[config.mk]
export PLATFORM = asap7
export DESIGN_NAME = msg_schedule_flat
export DESIGN_NICKNAME = d
export VERILOG_FILES = /design/src/rtl/sha256_pkg.sv /design/src/rtl/msg_schedule_if.sv /design/src/rtl/sha256_sched_step.sv /design/src/rtl/msg_schedule.sv /design/src/flat_wrapper.sv
export SDC_FILE = /design/constraint.sdc
export NUM_CORES = 2
export LEC_CHECK = 0
export ABC_AREA = 1
export BUFFER_PORTS_ARGS = -buffer_cell BUFx4_ASAP7_75t_R
export CAP_MARGIN = 20
export CORE_UTILIZATION = 57
export CORNER = BC
export DETAILED_ROUTE_END_ITERATION = 16
export PLACE_DENSITY = 0.81
export REMOVE_ABC_BUFFERS = 1
export SYNTH_ARGS = -nofsm -noshare
export SYNTH_HDL_FRONTEND = slang
export SYNTH_HIERARCHICAL = 1
export SYNTH_MINIMUM_KEEP_SIZE = 0
export SYNTH_SLANG_ARGS = --single-unit
[constraint.sdc]
# times in ps, capacitances in fF
create_clock -name clk -period 535 [get_ports clk]
set_input_delay 107 -clock clk [delete_from_list [all_inputs] [get_ports clk]]
set_output_delay 107 -clock clk [all_outputs]
set_load 1 [all_outputs]
[src/rtl/sha256_pkg.sv]
// Shared SHA-256 types and helpers for the message schedule and the compression core.
package sha256_pkg;

  typedef logic [31:0] word_t;

  typedef enum logic [1:0] {IDLE, EXPAND, DONE} state_t;

  localparam int unsigned ROUNDS = 64;
  localparam int unsigned WINDOW = 16;

  function automatic word_t rotr(input word_t x, input int unsigned n);
    return (x >> n) | (x << (32 - n));
  endfunction

  function automatic word_t sig0(input word_t x);
    return rotr(x, 7) ^ rotr(x, 18) ^ (x >> 3);
  endfunction

  function automatic word_t sig1(input word_t x);
    return rotr(x, 17) ^ rotr(x, 19) ^ (x >> 10);
  endfunction

  function automatic word_t bswap32(input word_t x);
    return {x[7:0], x[15:8], x[23:16], x[31:24]};
  endfunction

endpackage

[src/rtl/msg_schedule_if.sv]
// Word stream from the message schedule to the compression round core.
interface msg_schedule_if #(
  parameter int unsigned NUM_BLOCKS = 2
);
  localparam int unsigned BW = (NUM_BLOCKS > 1) ? $clog2(NUM_BLOCKS) : 1;

  logic [31:0]   word_out;
  logic          word_valid;
  logic          word_ready;
  logic [5:0]    word_idx;
  logic [BW-1:0] block_idx;
  logic          last_block;

  modport master (
    output word_out, word_valid, word_idx, block_idx, last_block,
    input  word_ready
  );

  modport slave (
    input  word_out, word_valid, word_idx, block_idx, last_block,
    output word_ready
  );
endinterface

[src/rtl/sha256_sched_step.sv]
// One message-schedule recurrence step: W[t] from W[t-16], W[t-15], W[t-7], W[t-2].
module sha256_sched_step
  import sha256_pkg::*;
(
  input  word_t w0,
  input  word_t w1,
  input  word_t w9,
  input  word_t w14,
  output word_t w_new
);
  assign w_new = sig1(w14) + w9 + sig0(w1) + w0;
endmodule

[src/rtl/msg_schedule.sv]
// SHA-256 message schedule: streams W[0..63] for each of up to NUM_BLOCKS blocks.
// Build option MSG_SCHED_BYTESWAP_EN byte-reverses every word as it is loaded.
module msg_schedule
  import sha256_pkg::*;
#(
  parameter  int unsigned NUM_BLOCKS = 2,
  localparam int unsigned BW         = (NUM_BLOCKS > 1) ? $clog2(NUM_BLOCKS) : 1
) (
  input  logic                        clk,
  input  logic                        n_rst,
  input  logic                        start,
  input  logic [NUM_BLOCKS-1:0][511:0] msg_in,
  input  logic [BW-1:0]               position,
  msg_schedule_if.master              ws,
  output logic                        busy,
  output logic                        done
);

  state_t                        state, state_nx;
  word_t                         win [WINDOW];
  word_t                         w_new;
  logic [NUM_BLOCKS-1:0][511:0]  msg_q;
  logic [BW-1:0]                 remaining;
  logic [BW-1:0]                 next_slot;
  logic [BW-1:0]                 pos_c;
  logic [5:0]                    idx;
  logic [BW-1:0]                 blk;
  logic                          xfer;
  logic                          last_word;

  function automatic word_t load_word(input logic [511:0] b, input int unsigned i);
    word_t w;
    w = b[511 - 32*i -: 32];
`ifdef MSG_SCHED_BYTESWAP_EN
    return bswap32(w);
`else
    return w;
`endif
  endfunction

  assign pos_c     = (position > BW'(NUM_BLOCKS - 1)) ? BW'(NUM_BLOCKS - 1) : position;
  assign next_slot = remaining - BW'(1);
  assign xfer      = (state == EXPAND) && ws.word_ready;
  assign last_word = (idx == 6'(ROUNDS - 1));

  sha256_sched_step u_step (
    .w0   (win[0]),
    .w1   (win[1]),
    .w9   (win[9]),
    .w14  (win[14]),
    .w_new(w_new)
  );

  always_ff @(posedge clk or negedge n_rst) begin
    if (!n_rst) state <= IDLE;
    else        state <= state_nx;
  end

  always_comb begin
    state_nx = state;
    busy     = 1'b0;
    done     = 1'b0;
    case (state)
      IDLE:   if (start) state_nx = EXPAND;
      EXPAND: begin
        busy = 1'b1;
        if (xfer && last_word && remaining == '0) state_nx = DONE;
      end
      DONE: begin
        busy     = 1'b1;
        done     = 1'b1;
        state_nx = IDLE;
      end
      default: state_nx = IDLE;
    endcase
  end

  // Block change reloads the window in the same cycle as W[63] leaves, so there is no bubble.
  always_ff @(posedge clk or negedge n_rst) begin
    if (!n_rst) begin
      for (int unsigned i = 0; i < WINDOW; i++) win[i] <= '0;
      msg_q     <= '0;
      remaining <= '0;
      idx       <= '0;
      blk       <= '0;
    end else if (state == IDLE && start) begin
      msg_q <= msg_in;
      for (int unsigned i = 0; i < WINDOW; i++) win[i] <= load_word(msg_in[pos_c], i);
      remaining <= pos_c;
      idx       <= '0;
      blk       <= '0;
    end else if (xfer) begin
      if (last_word && remaining != '0) begin
        for (int unsigned i = 0; i < WINDOW; i++) win[i] <= load_word(msg_q[next_slot], i);
        remaining <= next_slot;
        idx       <= '0;
        blk       <= blk + BW'(1);
      end else begin
        for (int unsigned i = 0; i < WINDOW - 1; i++) win[i] <= win[i+1];
        win[WINDOW-1] <= w_new;
        idx           <= idx + 6'd1;
      end
    end
  end

  assign ws.word_valid = (state == EXPAND);
  assign ws.word_out   = (state == EXPAND) ? win[0] : '0;
  assign ws.word_idx   = idx;
  assign ws.block_idx  = blk;
  assign ws.last_block = (state == EXPAND) && (remaining == '0);

endmodule

[src/flat_wrapper.sv]
// flat-port wrapper written by rule: the top's interface ports become plain ports
module msg_schedule_flat import sha256_pkg::*;
#(
  parameter  int unsigned NUM_BLOCKS = 2,
  localparam int unsigned BW         = (NUM_BLOCKS > 1) ? $clog2(NUM_BLOCKS) : 1
)
  (clk, n_rst, start, msg_in, position, busy, done, ws_word_out, ws_word_valid, ws_word_idx, ws_block_idx, ws_last_block, ws_word_ready);
  msg_schedule_if #(.NUM_BLOCKS(NUM_BLOCKS)) ws_i ();
  input  logic clk;
  input  logic n_rst;
  input  logic start;
  input  logic [NUM_BLOCKS-1:0][511:0] msg_in;
  input  logic [BW-1:0] position;
  output logic busy;
  output logic done;
  output wire logic [$bits(ws_i.word_out)-1:0] ws_word_out;
  output wire logic [$bits(ws_i.word_valid)-1:0] ws_word_valid;
  output wire logic [$bits(ws_i.word_idx)-1:0] ws_word_idx;
  output wire logic [$bits(ws_i.block_idx)-1:0] ws_block_idx;
  output wire logic [$bits(ws_i.last_block)-1:0] ws_last_block;
  input wire logic [$bits(ws_i.word_ready)-1:0] ws_word_ready;
  assign ws_word_out = ws_i.word_out;
  assign ws_word_valid = ws_i.word_valid;
  assign ws_word_idx = ws_i.word_idx;
  assign ws_block_idx = ws_i.block_idx;
  assign ws_last_block = ws_i.last_block;
  assign ws_i.word_ready = ws_word_ready;
  msg_schedule #(.NUM_BLOCKS(NUM_BLOCKS)) u_core (.clk(clk), .n_rst(n_rst), .start(start), .msg_in(msg_in), .position(position), .ws(ws_i), .busy(busy), .done(done));
endmodule
==> impl_results.md <==
* Vias in the first global route at 66600
* Initial Util at 0.5743
* Die span in x at ~44 um
* Crit-path slowest cell: DFFASRHQNx1
* Gr usage total at 0.1751
* RR Endpoint: u_core/win[23]$_DFFE_PN0P_
* Largest net degree at the start of global routing at ~130
* Reg clk slew, reported paths at between 15 and 20 ps
* Diodes inserted at 0
* Core Region at ~0.0017 mm2
* Final setup vio count at 0
* Overflow after GRT at 0
* Routability cong. at approximately 0.64
* Startpoint types: register
* I/O Pins at between 1000 and 1500
* Chip height at 43.82 um
* GRT busiest layer: M2
* Total number of vias at 74910
* First-pass GRT wire length at approximately 42000 um
* Reg2Reg Depth at 21
* Final HPWL DP at 21740 um
* Row cnt at 154
* Seq/Total Area, Yosys at 0.3932
* Rel. slew slack at -0.1715
* Setup TNS at 0 ps
* Grt M2 use at 0.4125
* Mean cell area of the mapped netlist at 0.1415 um2
* Synth Cell Area at approximately 1000 um2
* R2r setup slk at roughly 55 ps
* CTS tree: built
* DRC viols at 0
* Synth cell types at 32
* Least-Margin Pin Slew at roughly 370 ps
* Final ANT Viol Nets at 0
* Number of vias per cell at between 8 and 9
* Tcrit/Tclk final at 0.8979
* Area Overhead vs Synth at 15.82%
* Clock latency on the worst-skew pair at between 90 and 100 ps
* Commonest non-fill, non-tap cell in the layout: AOI21x1
* Final Core Density at 0.6652
* Worst setup path start: u_core/win[467]$_DFFE_PN0P_
* Inserted Clock Buffers at 54
* Hold buffer count at CTS at 0
* Violated checks: max-slew violations
* 1st-pass router iterations at 5
* Crit-path max FO at 4
* Critical Path RT at 604 ps
* Share of layout cells above drive strength 1 at 0.3372
* H-tree depth at 2
* CP Buf/Inv Count at 6
* Max-slew violations at 64
* Max cap viols at 0
* WP depth at 21
* Fin crit period at just under 500 ps
* FMAX at between 2000 and 2500 MHz
* Critical path arrival at 549 ps
* Crit path max-delay family: compound AO/OA/AOI/OAI gates
* Final nets at between 9000 and 10000
* Clk buf depth at 3
* M3 usage at 0.3433
* Crit path cell chain: INVx1 -> XOR2x2 -> XOR2x2 -> FAx1 -> INVx1 -> FAx1 -> INVx1 -> NAND3x2 -> INVx1 -> FAx1 -> INVx1 -> NAND3x1 -> NAND2x1 -> AO21x1 -> AO21x1 -> AO21x1 -> XOR2x2 -> INVx1 -> AOI21x1 -> AOI21x1 -> OAI21x1
* Syn Inst Count at between 7000 and 8000
* Port bufs at between 1000 and 1500
* Most frequent CP cell: INVx1
* CTS resizes at 0
* CTS root buf: BUFx8
* Final Hold Fails at 0
* Synthesis-stage register bit count at just over 1000
* RSZ-0062 raised after global routing: false
* Worst reg2reg path startpoint: u_core/win[467]$_DFFE_PN0P_
* DIE AREA at a little under 0.002 mm2
* Final WL at roughly 29000 um
* Critical path type: register to register
* Post-CTS setup buffer count at 0
* Wire per inst at around 3.1 um
* DRT iter0 DRCs at 1873
* Crit path to: u_core/win[23]$_DFFE_PN0P_
* Status: complete, but fails checks
* Skew final at 13.26 ps
* Sinks on Clock Net at between 1000 and 1500
* Most frequent cells in the layout: 1105 x AOI21x1, 1069 x BUFx4, 1034 x DFFASRHQNx1, 1034 x TIEHIx1, 976 x OAI21x1
* Crit end category: register
* Type of the most critical hold path: primary input to asynchronous set/reset pin
* Warning count from the yosys run at 34
* Largest stage delay, worst path at just under 50 ps
* GR Util M4 at 0.07581
worst min path at each step:
stage	start	end	slack, ps
2_1_floorplan	u_core/ws.block_idx$_DFFE_PN0P_	u_core/ws.block_idx$_DFFE_PN0P_	44
5_1_grt	n_rst	u_core/msg_q[330]$_DFFE_PN0P_	11
6_report	n_rst	u_core/msg_q[330]$_DFFE_PN0P_	13
3_5_place_dp	u_core/ws.block_idx$_DFFE_PN0P_	u_core/ws.block_idx$_DFFE_PN0P_	46
4_1_cts	n_rst	u_core/win[330]$_DFFE_PN0P_	16
3_3_place_gp	u_core/ws.block_idx$_DFFE_PN0P_	u_core/ws.block_idx$_DFFE_PN0P_	46
cells in the mapped netlist, drive strengths merged:
cell type | count | area [um2]
AND3 | 48 | 4.199
OA21 | 471 | 48.07
AOI221 | 2 | 0.4082
OR2 | 387 | 33.85
INV | 289 | 12.73
AOI211 | 3 | 0.5249
FA | 62 | 12.66
DFFASRHQN | 1034 | 392.0
NAND2 | 570 | 50.04
MAJ | 9 | 1.181
TIEHI | 1 | 0.04374
OAI21 | 976 | 113.8
NAND3 | 5 | 0.9331
XNOR2 | 40 | 6.444
BUF | 580 | 51.98
NOR2 | 131 | 12.63
AO21 | 619 | 54.15
AND2 | 574 | 50.21
AOI21 | 1105 | 128.9
XOR2 | 137 | 22.09
metal layers:
layer | routed length (um) | up-vias
M7 | 0 | -
M6 | 6 | 4
M5 | 1017 | 12
M4 | 4742 | 764
M3 | 13720 | 6551
M2 | 9252 | 41710
M1 | - | 25860
through the flow:
stage / instances / setup WS [ps] / area, um2 / hold WS (ps)
floorplan: 7496 / -20617 / 990.0 / 44.47
global placement: 9114 / 76.15 / 1130 / 45.69
detailed placement: 9115 / 68.73 / 1130 / 46.46
CTS: 9216 / 61.93 / 1154 / 15.99
global route: 9218 / 40.06 / 1155 / 11.30
finish: 9218 / 54.60 / 1155 / 13.33
worst register-to-register path, stage delays in order (launching register included):
cell and delay (ps):
DFFASRHQNx1 49, INVx1 23, XOR2x2 31, XOR2x2 25
FAx1 29, INVx1 17, FAx1 39, INVx1 18
NAND3x2 18, INVx1 13, FAx1 18, INVx1 16
NAND3x1 16, NAND2x1 13, AO21x1 26, AO21x1 28
AO21x1 21, XOR2x2 24, INVx1 7, AOI21x1 11
AOI21x1 11, OAI21x1 10
area by class of cell:
type,count,area [um2]
Tie cell,1034,45.23
Clock inverter,18,2.304
Inverter,289,12.82
Multi-Input combinational cell,5139,540.5
Clock buffer,83,21.23
Sequential cell,1034,392.0
Tap cell,386,11.26
Timing Repair Buffer,1235,129.2
Fill cell,8894,581.1
registers in the layout, summed over array words and instances (netlist names):
register and flops:
u_core/msg_q 512, u_core/win 512, u_core/ws.word_idx 6, u_core/state 2, u_core/remaining 1, u_core/ws.block_idx 1
cell families (layout without fill, tap and decap cells):
family / count (synthesis) / count (layout) / synth area share
flops: 1034 / 1034 / 0.3932
simple gates: 1715 / 1715 / 0.1523
other cells: 1 / 1034 / 0.00004388
buf+inv: 869 / 1625 / 0.06491
xor+xnor: 177 / 177 / 0.02862
compound gates: 3176 / 3176 / 0.3470
fa+ha+maj: 71 / 71 / 0.01388
Power is not shown: default switching activity piles up to over one toggle a cycle in this logic, so the estimate is an artifact.
